File: src/rtl/evt_pkg.sv
// Shared types and constants for the event stream transmitter.
// Holds the FSM state encoding and the drop-counter width/saturating increment.
package evt_pkg;

  typedef enum logic [1:0] {
    ST_IDLE  = 2'd0,
    ST_SEND  = 2'd1,
    ST_FLUSH = 2'd2
  } evt_tx_state_e;

  localparam int unsigned DROP_CNT_W = 16;

  // Saturating increment: the counter sticks at all-ones instead of wrapping.
  function automatic logic [DROP_CNT_W-1:0] drop_cnt_inc(input logic [DROP_CNT_W-1:0] cnt);
    logic [DROP_CNT_W-1:0] res;
    if (cnt == {DROP_CNT_W{1'b1}}) begin
      res = cnt;
    end else begin
      res = cnt + {{(DROP_CNT_W-1){1'b0}}, 1'b1};
    end
    return res;
  endfunction

endpackage

File: src/rtl/evt_stream_tx_if.sv
// Valid/ready event stream carrying one payload of type T per beat.
// src drives evt/valid and samples ready; dst is the mirror image.
interface SNE_EVENT_STREAM #(
  parameter type T = logic
);
  T     evt;
  logic valid;
  logic ready;

  modport src (output evt, output valid, input ready);
  modport dst (input evt, input valid, output ready);
endinterface

File: src/rtl/evt_stream_tx_buf.sv
// Circular event buffer for evt_stream_tx: storage plus read/write pointers.
// Pointers carry one extra wrap bit so full and empty are distinguishable.
module evt_tx_buf #(
  parameter type         T     = logic,
  parameter int unsigned DEPTH = 8
) (
  input  logic                     clk_i,
  input  logic                     rst_i,
  input  logic                     clr_i,
  input  logic                     push_i,
  input  logic                     pop_i,
  input  T                         data_i,
  output T                         data_o,
  output logic                     full_o,
  output logic                     empty_o,
  output logic [$clog2(DEPTH):0]   count_o
);

  localparam int unsigned AW = $clog2(DEPTH);
  localparam logic [AW:0] PTR_ONE = {{AW{1'b0}}, 1'b1};

  T            mem_r [DEPTH];
  logic [AW:0] wr_ptr_r;
  logic [AW:0] rd_ptr_r;
  logic        push_ok_s;
  logic        pop_ok_s;

  // Qualify requests so the pointers can never overrun or underrun.
  always_comb begin
    push_ok_s = push_i & ~full_o & ~clr_i;
    pop_ok_s  = pop_i & ~empty_o & ~clr_i;
  end

  // Pointer update; a clear empties the buffer immediately.
  always_ff @(posedge clk_i or posedge rst_i) begin
    if (rst_i) begin
      wr_ptr_r <= '0;
      rd_ptr_r <= '0;
    end else if (clr_i) begin
      wr_ptr_r <= '0;
      rd_ptr_r <= '0;
    end else begin
      if (push_ok_s) begin
        wr_ptr_r <= wr_ptr_r + PTR_ONE;
      end
      if (pop_ok_s) begin
        rd_ptr_r <= rd_ptr_r + PTR_ONE;
      end
    end
  end

  // Storage write; contents need no reset since the pointers gate visibility.
  always_ff @(posedge clk_i) begin
    if (push_ok_s) begin
      mem_r[wr_ptr_r[AW-1:0]] <= data_i;
    end
  end

  assign data_o  = mem_r[rd_ptr_r[AW-1:0]];
  assign empty_o = (wr_ptr_r == rd_ptr_r);
  assign full_o  = (wr_ptr_r[AW] != rd_ptr_r[AW]) &&
                   (wr_ptr_r[AW-1:0] == rd_ptr_r[AW-1:0]);
  assign count_o = wr_ptr_r - rd_ptr_r;

endmodule

File: src/rtl/evt_stream_tx.sv
// Event stream transmitter: buffers pushed events and launches them as
// valid/ready beats through a registered output stage.
// Optional feature: define EVT_STREAM_TX_DROP_CNT_EN to add drop_cnt_o, a
// saturating 16-bit count of pushes dropped while full or while flushing.
module evt_stream_tx
  import evt_pkg::*;
#(
  parameter type         T     = logic,
  parameter int unsigned DEPTH = 8
) (
  input  logic                       clk_i,
  input  logic                       rst_i,
  input  logic                       enable_i,
  input  logic                       push_i,
  input  T                           evt_i,
  output logic                       full_o,
  input  logic                       flush_i,
  output logic [$clog2(DEPTH):0]     occupancy_o,
  output logic                       idle_o,
`ifdef EVT_STREAM_TX_DROP_CNT_EN
  output logic [DROP_CNT_W-1:0]      drop_cnt_o,
`endif
  SNE_EVENT_STREAM.src               evt_stream
);

  localparam int unsigned AW = $clog2(DEPTH);

  evt_tx_state_e state_r;
  logic          valid_r;
  T              evt_r;

  T              buf_data_s;
  logic          buf_full_s;
  logic          buf_empty_s;
  logic [AW:0]   buf_count_s;

  logic          hs_s;
  logic          slot_free_s;
  logic          accept_s;
  logic          launch_ok_s;
  logic          pop_s;
  logic          bypass_s;
  logic          buf_push_s;

  // Handshake and launch decisions. An event pushed into an empty buffer
  // while the output stage can load bypasses storage for 1-cycle latency.
  always_comb begin
    hs_s        = valid_r & evt_stream.ready;
    slot_free_s = ~valid_r | hs_s;
    accept_s    = push_i & ~buf_full_s & ~flush_i & (state_r != ST_FLUSH);
    launch_ok_s = enable_i & slot_free_s & ~flush_i & (state_r != ST_FLUSH);
    pop_s       = launch_ok_s & ~buf_empty_s;
    bypass_s    = launch_ok_s & buf_empty_s & accept_s;
    buf_push_s  = accept_s & ~bypass_s;
  end

  evt_tx_buf #(
    .T     (T),
    .DEPTH (DEPTH)
  ) u_buf (
    .clk_i   (clk_i),
    .rst_i   (rst_i),
    .clr_i   (flush_i),
    .push_i  (buf_push_s),
    .pop_i   (pop_s),
    .data_i  (evt_i),
    .data_o  (buf_data_s),
    .full_o  (buf_full_s),
    .empty_o (buf_empty_s),
    .count_o (buf_count_s)
  );

  // Control FSM and registered output stage; an in-flight beat is only
  // retired by its handshake (or by reset), never by flush.
  always_ff @(posedge clk_i or posedge rst_i) begin
    if (rst_i) begin
      state_r <= ST_IDLE;
      valid_r <= 1'b0;
      evt_r   <= '0;
    end else if (flush_i) begin
      state_r <= ST_FLUSH;
      if (hs_s) begin
        valid_r <= 1'b0;
      end
    end else begin
      case (state_r)
        ST_IDLE: begin
          if (pop_s) begin
            evt_r   <= buf_data_s;
            valid_r <= 1'b1;
            state_r <= ST_SEND;
          end else if (bypass_s) begin
            evt_r   <= evt_i;
            valid_r <= 1'b1;
            state_r <= ST_SEND;
          end
        end
        ST_SEND: begin
          if (pop_s) begin
            evt_r   <= buf_data_s;
            valid_r <= 1'b1;
          end else if (bypass_s) begin
            evt_r   <= evt_i;
            valid_r <= 1'b1;
          end else if (hs_s) begin
            valid_r <= 1'b0;
            if (buf_empty_s) begin
              state_r <= ST_IDLE;
            end
          end else if (!valid_r && buf_empty_s) begin
            state_r <= ST_IDLE;
          end
        end
        ST_FLUSH: begin
          if (!valid_r || hs_s) begin
            valid_r <= 1'b0;
            state_r <= ST_IDLE;
          end
        end
        default: begin
          valid_r <= 1'b0;
          state_r <= ST_IDLE;
        end
      endcase
    end
  end

`ifdef EVT_STREAM_TX_DROP_CNT_EN
  logic [DROP_CNT_W-1:0] drop_cnt_r;

  // Count pushes that were not accepted (buffer full, flush request, FLUSH state).
  always_ff @(posedge clk_i or posedge rst_i) begin
    if (rst_i) begin
      drop_cnt_r <= '0;
    end else if (push_i && !accept_s) begin
      drop_cnt_r <= drop_cnt_inc(drop_cnt_r);
    end
  end

  assign drop_cnt_o = drop_cnt_r;
`endif

  assign evt_stream.evt   = evt_r;
  assign evt_stream.valid = valid_r;
  assign full_o           = buf_full_s;
  assign occupancy_o      = buf_count_s;
  assign idle_o           = buf_empty_s & ~valid_r & (state_r == ST_IDLE);

endmodule

File: src/flat_wrapper.sv
// flat-port wrapper written by rule: the top's interface ports become plain ports
module evt_stream_tx_flat import evt_pkg::*;
#(
  parameter type         T     = logic,
  parameter int unsigned DEPTH = 8
)
  (clk_i, rst_i, enable_i, push_i, evt_i, full_o, flush_i, occupancy_o, idle_o, evt_stream_evt, evt_stream_valid, evt_stream_ready);
  SNE_EVENT_STREAM #(.T(T)) evt_stream_i ();
  input  logic clk_i;
  input  logic rst_i;
  input  logic enable_i;
  input  logic push_i;
  input  T evt_i;
  output logic full_o;
  input  logic flush_i;
  output logic [$clog2(DEPTH):0] occupancy_o;
  output logic idle_o;
  output wire logic [$bits(evt_stream_i.evt)-1:0] evt_stream_evt;
  output wire logic [$bits(evt_stream_i.valid)-1:0] evt_stream_valid;
  input wire logic [$bits(evt_stream_i.ready)-1:0] evt_stream_ready;
  assign evt_stream_evt = evt_stream_i.evt;
  assign evt_stream_valid = evt_stream_i.valid;
  assign evt_stream_i.ready = evt_stream_ready;
  evt_stream_tx #(.T(T), .DEPTH(DEPTH)) u_core (.clk_i(clk_i), .rst_i(rst_i), .enable_i(enable_i), .push_i(push_i), .evt_i(evt_i), .full_o(full_o), .flush_i(flush_i), .occupancy_o(occupancy_o), .idle_o(idle_o), .evt_stream(evt_stream_i));
endmodule
File: config.mk
export PLATFORM = ihp-sg13g2
export DESIGN_NAME = evt_stream_tx_flat
export DESIGN_NICKNAME = d
export VERILOG_FILES = /design/src/rtl/evt_pkg.sv /design/src/rtl/evt_stream_tx_if.sv /design/src/rtl/evt_stream_tx_buf.sv /design/src/rtl/evt_stream_tx.sv /design/src/flat_wrapper.sv
export SDC_FILE = /design/constraint.sdc
export NUM_CORES = 1
export LEC_CHECK = 0
export ABC_AREA = 1
export BUFFER_PORTS_ARGS = -buffer_cell sg13g2_buf_2
export CORE_UTILIZATION = 50
export DETAILED_ROUTE_END_ITERATION = 8
export GPL_ROUTABILITY_DRIVEN = 0
export HOLD_SLACK_MARGIN = 0.06
export PLACE_DENSITY = 0.73
export SYNTH_ARGS = -nofsm -noshare
export SYNTH_HDL_FRONTEND = slang
export SYNTH_HIERARCHICAL = 1
export SYNTH_SLANG_ARGS = --single-unit
File: constraint.sdc
create_clock -name clk_i -period 1.5 [get_ports clk_i]
set_clock_uncertainty 0.1 [all_clocks]
set_input_delay 0.15 -clock clk_i [delete_from_list [all_inputs] [get_ports clk_i]]
set_output_delay 0.15 -clock clk_i [all_outputs]
set_load 0.05 [all_outputs]
==> results of run 1 <==
[sequential cells by signal (all words and copies together) (netlist names)]
| register | cells |
|---|---|
| u_core/u_buf/mem_r | 8 |
| u_core/state_r | 2 |
| u_core/evt_stream.valid | 1 |
| u_core/u_buf/wr_ptr_r | 4 |
| u_core/u_buf/rd_ptr_r | 4 |
| u_core/evt_stream.evt | 1 |
[metal layers]
layer   track usage (%)  part of all wire [%]  vias up
Metal5                0                     0        -
Metal4                0                   4.3        0
Metal3             8.52                    39       55
Metal2             15.9                    56      597
Metal1                -                     -      689
[area by class of cell]
class	count	area (um2)
Timing Repair Buffer	42	368
Tie cell	8	58.1
Multi-Input combinational cell	127	1220
Fill cell	243	1540
Sequential cell	20	992
Clock buffer	8	67.1
Inverter	28	160
[worst max-delay path, stage by stage, from the launching register on]
cell	delay, ps
dfrbpq_2	210
buf_1	110
inv_1	60
nor2_2	90
nor2_2	60
a21oi_2	70
nand2b_1	90
o21ai_1	60
xor2_1	130
buf_8	120
[metrics by stage]
step | util (%) | setup TNS, ps | worst slack (ps) | cell area (um2) | std cells
finish | 65.0 | 0 | 65.3 | 2870 | 233
global route | 65.0 | -202 | -39.8 | 2870 | 233
CTS | 62.0 | -0.485 | -0.485 | 2740 | 224
detailed placement | 60.1 | -98.0 | -44.3 | 2650 | 214
global placement | 60.1 | 0 | 5.19 | 2650 | 214
floorplan | - | -454 | -71.4 | 2450 | 186
[cells in the mapped netlist]
cell	number
a21oi_1	7
a22oi_1	1
and2_1	1
buf_2	1
buf_8	2
dfrbpq_1	20
inv_1	27
inv_4	1
mux2_1	1
nand2_1	35
nand2_2	5
nand2b_1	1
nand3_1	12
nand4_1	6
nor2_1	16
nor2_2	2
nor2b_1	1
nor2b_2	1
nor3_1	4
nor3_2	4
nor4_1	1
o21ai_1	20
tiehi	1
xnor2_1	6
xor2_1	3
[kinds of logic after synthesis]
| kind of cell | share of synthesized area [%] |
|---|---|
| xor gates and xnor gates | 5.49 |
| buffers and inverters | 9.00 |
| other | 0.305 |
| AOI/OAI and AO/OA | 10.8 |
| and+or+nand+nor | 32.5 |
| DFF | 41.2 |
| muxes | 0.763 |
[how the worst min path moves through the flow]
stage                                from                       end  slack (ps)  depth (start not counted)
detailed placement  u_core/u_buf/mem_r[7]     u_core/u_buf/mem_r[7]         190                          2
global placement    u_core/u_buf/mem_r[6]     u_core/u_buf/mem_r[6]         180                          2
floorplan                         flush_i  u_core/u_buf/rd_ptr_r[0]         110                          1
finish                              evt_i     u_core/u_buf/mem_r[0]          70                          3
global route                        evt_i     u_core/u_buf/mem_r[0]          60                          3
CTS                                 evt_i     u_core/u_buf/mem_r[3]          70                          3
[layout by cell type (no fill, tap or decap), drive strengths merged, types with 3 or more instances in the layout]
cell type,instances
nand4,6
nor3,8
nand3,12
xor2,3
dfrbpq,20
o21ai,20
buf,50
nor2,18
tiehi,8
a21oi,7
inv,28
nand2,40
xnor2,6
[repair_timing]
action,4_1_cts,5_1_grt
pin swaps,1,10
setup buffers,2,9
gates resized for setup,2,18
endpoints found under the setup margin,8,15
hold buffers,0,0
[power by group]
| part | total, mW | internal (mW) | switching [mW] |
|---|---|---|---|
| clock network | 0.210 | 0.0887 | 0.121 |
| registers | 0.841 | 0.811 | 0.0301 |
| logic | 0.410 | 0.149 | 0.261 |
==> impl_metrics.yaml, run 1 <==
global_routing:
  grt_pass1_vias: 1187
  antenna_found_initial: 0
  grt_overflow: 0
  grt_max_degree: 9
  grt_use_total_pct: 5.87
  grt_pass1_wl_um: 6940
drt:
  firstDrtPassIters: 4
  ant_nets: 0
  viasPerCell: 5.76
  metal2Wirelength_um: 2590
  wl_metal3_um: 1810
  wl_metal4_um: 198
  drc: 0
  vias: 1341
  drtIter0Drc: 93
  wl_per_cell_um: 19.7
  finalWirelength_um: 4600
clocking:
  cts_root_buffer: "buf_2"
  clockBufferDepth: 2
  cts_tree: "built"
  cts_buffers: 5
  worstSkewPairLatency_ps: 200
  clock-sinks: 20
  htreeDepth: 2
  clk_pin_slew_worst_paths_ps: 70
layout:
  nets: 239
  areaGrowthSynthToFinish_pct: 20.5
  drive_gt1_share_pct: 23.2
  antennaDiodeCount: 0
floorplanning:
  initial_utilization_pct: 53.9
  dieArea_um2: 10800
  fp.dieH_um: 104
  num_rows: 17
  die_x_um: 104
  coreArea_um2: 4410
  tap_cells: 0
  boundaryPins: 15
timing:
  tightestPinTransition_ps: 226
  hold_viol: 0
  holdWs_ps: 69.9
  setup_viol: 0
  min_period_ps: 1430
  finalCritPeriodShare_pct: 95.6
  slew_viol_final: 0
  drv_fanout: 0
  max_freq_mhz: 697
  relSlewSlack_pct: 91.0
  rsz0062_at_grt: "yes"
placement:
  hpwl_um: 3420
  portBuffers: 14
worst_setup_path:
  r2r_cells: 14
  regToRegEndpoint: "u_core/u_buf/mem_r[5]"
  cp-start-kind: "flop"
  worstPathArrival_ps: 1180
  critPathLaunch: "u_core/u_buf/rd_ptr_r[0]"
  end_kind: "output pin"
  r2r_slack_ps: 80
  required_ps: 1250
  worstPathMaxFanout: 4
  worstSetupPathType: "flop to output pin"
  cp-endpoint: "occupancy_o[3]"
  r2r_start: "u_core/u_buf/wr_ptr_r[2]"
pwr:
  total_power_mw: 1.46
  power_density_nw_per_um2: 510
  cellLeakagePower_nw: 108
  ir_drop_mv: 3.17
synth:
  synth_area_leaders: "dfrbpq_1, nand2_1, o21ai_1"
  syn_inst: 179
  yosys_warnings: 5
  yosys.area.top_type: "dfrbpq_1"
  synth_cell_types: 25
  synth_top_area_share_pct: 41.2
  ys_ff_latch: 20
  syn_area_per_cell_um2: 13.3
  yosysSeqAreaShare_pct: 41.2
  syn-cell-area_um2: 2380
run:
  drv_cap: 0
outcome:
  outcome: "complete, no violations"
worst_hold_path:
  hp-class: "input port to flop"
Power figures use the tool's default switching activity.
==> run 2, diff against run 1 <==
- PLACE_DENSITY: 0.73 -> default
- PLACE_DENSITY_LB_ADDON: default -> 0.15
==> run 2 against run 1 <==
Against the previous run: sequential share of layout area fell by 0.32 points; worst hold slack improved by 4.8 ps; maximum frequency fell by 2.5%; non-clock buffer count fell by 3; setup slack got worse by 37 ps; total power fell by 0.46%; register-to-register slack got worse by 40 ps; sequential power barely moved; final cell count fell by 1.3%; via count fell by 4.8%; critical endpoint unchanged.
==> impl_metrics.yaml, run 2 (synthesis results as in run 1) <==
global_routing:
  grt_use_total_pct: 5.93
  grt_overflow: 0
  grt_pass1_wl_um: 7080
  grt_pass1_vias: 1238
  grt_max_degree: 9
  antenna_found_initial: 0
drt:
  wl_metal4_um: 182
  finalWirelength_um: 4510
  wl_per_cell_um: 19.6
  metal2Wirelength_um: 2390
  ant_nets: 0
  vias: 1276
  wl_metal3_um: 1940
  drc: 0
  firstDrtPassIters: 4
  viasPerCell: 5.55
  drtIter0Drc: 94
clocking:
  cts_root_buffer: "buf_2"
  cts_hold_buffers: 0
  htreeDepth: 2
  worstSkewPairLatency_ps: 200
  clockBufferDepth: 2
  cts_buffers: 5
  clock-sinks: 20
  clk_pin_slew_worst_paths_ps: 70
  cts_tree: "built"
pwr:
  power_density_nw_per_um2: 504
  ir_drop_mv: 5.06
  cellLeakagePower_nw: 108
timing:
  setup_viol: 0
  tightestPinTransition_ps: 238
  slew_viol_final: 0
  hold_viol: 0
  max_freq_mhz: 680
  layout_setup_ws_ps: 28.5
  min_period_ps: 1470
  relSlewSlack_pct: 90.5
  drv_fanout: 0
  rsz0062_at_grt: "yes"
  tns_ps: 0
  finalCritPeriodShare_pct: 98.1
worst_setup_path:
  critical-path-slowest-cell: "dfrbpq_2"
  worstPathMaxFanout: 3
  end_kind: "output pin"
  cpMostUsedCell: "xor2_1"
  worstPathArrival_ps: 1220
  cp-start-kind: "flop"
  required_ps: 1250
  critical_path.cell_chain: "xor2_1 > buf_2 > nor2_2 > a21oi_2 > nand2b_1 > o21ai_1 > xor2_1 > buf_8"
  slowest_delay_ps: 210
  worstSetupPathType: "flop to output pin"
outcome:
  outcome: "complete, no violations"
floorplanning:
  dieArea_um2: 10800
  num_rows: 17
  initial_utilization_pct: 53.9
  tap_cells: 0
  boundaryPins: 15
  fp.dieH_um: 104
  coreArea_um2: 4410
  die_x_um: 104
layout:
  antennaDiodeCount: 0
  largest_register_ffs: 8
  drive_gt1_share_pct: 24.8
  nets: 236
  layout_common_cells: "nand2_1, inv_1, buf_1"
  areaGrowthSynthToFinish_pct: 21.4
  layout_commonest_cell: "nand2_1"
run:
  drv_cap: 0
placement:
  place_ws_ps: 9.65
  hpwl_um: 3360
  portBuffers: 14
worst_hold_path:
  hp-class: "input port to flop"
-- run 2: path summary, 6_finish.rpt --
check	endpoint	cells after the start	slack [ps]	start
worst max-delay path	occupancy_o[3]	8	30	u_core/u_buf/rd_ptr_r[1]
worst min-delay path	u_core/u_buf/mem_r[0]	3	70	evt_i
worst max register to register	u_core/u_buf/mem_r[1]	12	40	u_core/u_buf/rd_ptr_r[1]
worst min register to register	u_core/u_buf/mem_r[7]	2	200	u_core/u_buf/mem_r[7]
max in group asynchronous	u_core/u_buf/wr_ptr_r[0]	2	1010	rst_i
min in group asynchronous	u_core/evt_stream.valid	2	120	rst_i
-- run 2: repair_timing --
action	4_1_cts	5_1_grt
setup buffers	0	8
gates resized for setup	3	22
endpoints found under the setup margin	2	17
pin swaps	0	16
-- run 2: area by class of cell --
class,count,area (um2)
Fill cell,240,1520
Multi-Input combinational cell,127,1230
Sequential cell,20,991
Timing Repair Buffer,39,383
Inverter,28,161
Clock buffer,8,67.1
Tie cell,8,58.1
-- run 2: layer usage --
metal   global-route usage [%]  share of wire (%)
Metal2                    15.1                 53
Metal3                    9.36                 43
Metal4                  0.0451                4.0
Metal5                       0                  0
-- run 2: report_power, final --
part           switching [mW]  total [mW]  internal, mW
registers              0.0309       0.842         0.811
logic                   0.260       0.404         0.144
clock network           0.120       0.209        0.0887
total                   0.411        1.45          1.04
-- run 2: worst max-delay path, delay by kind of cell, from the launching register on --
kind / cells / cell delay [ps]
DFF: 1 / 210
xor gates and xnor gates: 2 / 300
buffers and inverters: 2 / 240
AOI/OAI and AO/OA: 2 / 140
and+or+nand+nor: 2 / 120
-- run 2: metrics by stage --
step	total power [mW]	utilization, %	hold WS (ps)	std cells	cell area, um2
5_1_grt	1.52	65.5	81.2	230	2890
3_3_place_gp	1.21	60.1	186	214	2650
3_5_place_dp	1.22	60.1	191	214	2650
2_1_floorplan	1.14	-	109	186	2450
4_1_cts	1.42	61.8	73.6	222	2730
6_report	1.45	65.5	74.6	230	2890
==> run 3, diff against run 2 <==
- CELL_PAD_IN_SITES_DETAIL_PLACEMENT: default -> 1
- CELL_PAD_IN_SITES_GLOBAL_PLACEMENT: default -> 2
- CORE_UTILIZATION: 50 -> 33
==> run 3 against run 2 <==
Against the previous run: the flow now finishes with violations (negative setup slack); wire length increased by 12%; clock power is 33% higher; first-iteration DRC count decreased by 12%; sequential share of layout area shrank 0.86 points; clock-buffer cell count stayed put; register-to-register slack got worse by 90 ps; worst hold slack improved by 8.8 ps; total power up 6.1%; die area is 33% higher; flip-flop and latch count is the same; utilization is 23 points lower; global-route usage down 0.71 points; critical path type is now flop to flop.
==> impl_metrics.yaml, run 3 (synthesis results as in run 1) <==
outcome:
  outcome: "finished with violations"
  violations: "negative setup slack"
timing:
  relSlewSlack_pct: 89.2
  setup_viol: 11
  holdWs_ps: 83.4
  rsz0062_at_grt: "yes"
  min_period_ps: 1550
  layout_setup_ws_ps: -48.7
  slew_viol_final: 0
  tightestPinTransition_ps: 270
  finalCritPeriodShare_pct: 103
  max_freq_mhz: 646
  hold_viol: 0
  drv_fanout: 0
layout:
  nets: 238
  largest_register_ffs: 8
  drive_gt1_share_pct: 24.1
  layout.cells.non_filler: 232
  finish.utilization_pct: 42.1
  layout_common_cells: "nand2_1, buf_1, inv_1"
  fillers: 545
  layout_commonest_cell: "nand2_1"
  antennaDiodeCount: 0
  areaGrowthSynthToFinish_pct: 24.3
global_routing:
  grt_use_total_pct: 5.23
  grt_pass1_vias: 1355
  grt_max_degree: 9
  antenna_found_initial: 0
  grt_pass1_wl_um: 8160
  grt_overflow: 0
placement:
  portBuffers: 14
  dp.cells: 214
  hpwl_um: 3850
  place_ws_ps: -17.5
worst_hold_path:
  hp-class: "input port to flop"
  whs_path_depth: 3
  hp-start: "evt_i"
  min_to: "u_core/u_buf/mem_r[3]"
worst_setup_path:
  r2r_start: "u_core/u_buf/wr_ptr_r[1]"
  end_kind: "flop"
  required_ps: 1470
  worstPathArrival_ps: 1520
  r2r_cells: 12
  worstSetupPathType: "flop to flop"
  r2r_slack_ps: -50
  regToRegEndpoint: "u_core/u_buf/wr_ptr_r[2]"
  worstPathMaxFanout: 7
  cp-start-kind: "flop"
floorplanning:
  dieArea_um2: 14400
  die_x_um: 120
  coreArea_um2: 7030
  num_rows: 22
  boundaryPins: 15
  initial_utilization_pct: 33.9
  fp.dieH_um: 120
  tap_cells: 0
drt:
  firstDrtPassIters: 4
  wl_per_cell_um: 21.8
  vias: 1266
  drtIter0Drc: 83
  drc: 0
  ant_nets: 0
  viasPerCell: 5.46
  finalWirelength_um: 5070
pwr:
  ir_drop_mv: 4.70
  power_density_nw_per_um2: 522
  cellLeakagePower_nw: 240
clocking:
  clk_pin_slew_worst_paths_ps: 50
  clock-sinks: 20
  cts_tree: "built"
  worstSkewPairLatency_ps: 190
  cts_buffers: 5
  htreeDepth: 2
  clockBufferDepth: 2
  cts_root_buffer: "buf_4"
run:
  drv_cap: 0
run 3: changes by cell type in the layout (fill, tap and decap cells not counted), moves of 2 or more:
| cell | previous run | this run |
|---|---|---|
| buf_1 | 22 | 26 |
| buf_8 | 4 | 6 |
| buf_2 | 20 | 12 |
| nand2_2 | 10 | 12 |
| nand2_1 | 30 | 28 |
| buf_4 | 1 | 5 |
run 3: worst max-delay path by stage:
stage / start / end / slack, ps / depth (start not counted)
after floorplan: u_core/u_buf/wr_ptr_r[0] / u_core/u_buf/mem_r[4] / -70 / 13
after global placement: u_core/u_buf/rd_ptr_r[3] / u_core/u_buf/mem_r[3] / 20 / 11
after detailed placement: u_core/u_buf/rd_ptr_r[1] / u_core/u_buf/mem_r[3] / -20 / 13
after CTS: u_core/u_buf/wr_ptr_r[1] / u_core/u_buf/mem_r[5] / -10 / 12
after global routing: u_core/u_buf/rd_ptr_r[1] / u_core/u_buf/mem_r[5] / -190 / 11
final: u_core/u_buf/wr_ptr_r[1] / u_core/u_buf/wr_ptr_r[2] / -50 / 12
run 3: worst max-delay path, stage by stage (launching register included):
cell	delay, ps
dfrbpq_2	190
xor2_1	170
buf_2	130
nor3_2	50
nor3_2	90
nand2_2	80
a21oi_2	80
inv_2	40
nor3_2	170
buf_8	140
buf_8	70
nand3_1	60
nand3_1	50
run 3: area by class of cell:
cell class / instances / area [um2] / share of cell area, %
tie: 8 / 58.1 / 1.96
sequential: 20 / 989 / 33.4
inverter: 28 / 160 / 5.40
timing repair buffer: 41 / 417 / 14.1
clock buffer: 8 / 94.3 / 3.19
multi-input combinational: 127 / 1240 / 41.9
run 3: where the power goes:
part	switching (mW)	internal [mW]	total, mW
sequential	0.0278	0.813	0.841
clock	0.131	0.145	0.277
combinational	0.269	0.158	0.427
run 3: timing repair:
action,4_1_cts,5_1_grt
hold buffers,0,0
endpoints found under the setup margin,7,18
gates resized for setup,5,19
setup buffers,3,7
pin swaps,3,9
run 3: metal layers:
metal | vias to the layer above | track usage (%) | wire length [um]
Metal3 | 10 | 8.03 | 2140
Metal2 | 567 | 13.5 | 2880
Metal1 | 689 | - | -
Metal5 | - | 0 | 0
Metal4 | 0 | 0 | 49
run 3: stage by stage:
stage	setup TNS [ps]	power, mW	cell area [um2]
CTS	-14.3	1.51	2810
floorplan	-454	1.14	2450
global route	-1890	1.63	2960
global placement	0	1.22	2650
finish	-280	1.54	2960
detailed placement	-17.5	1.22	2650
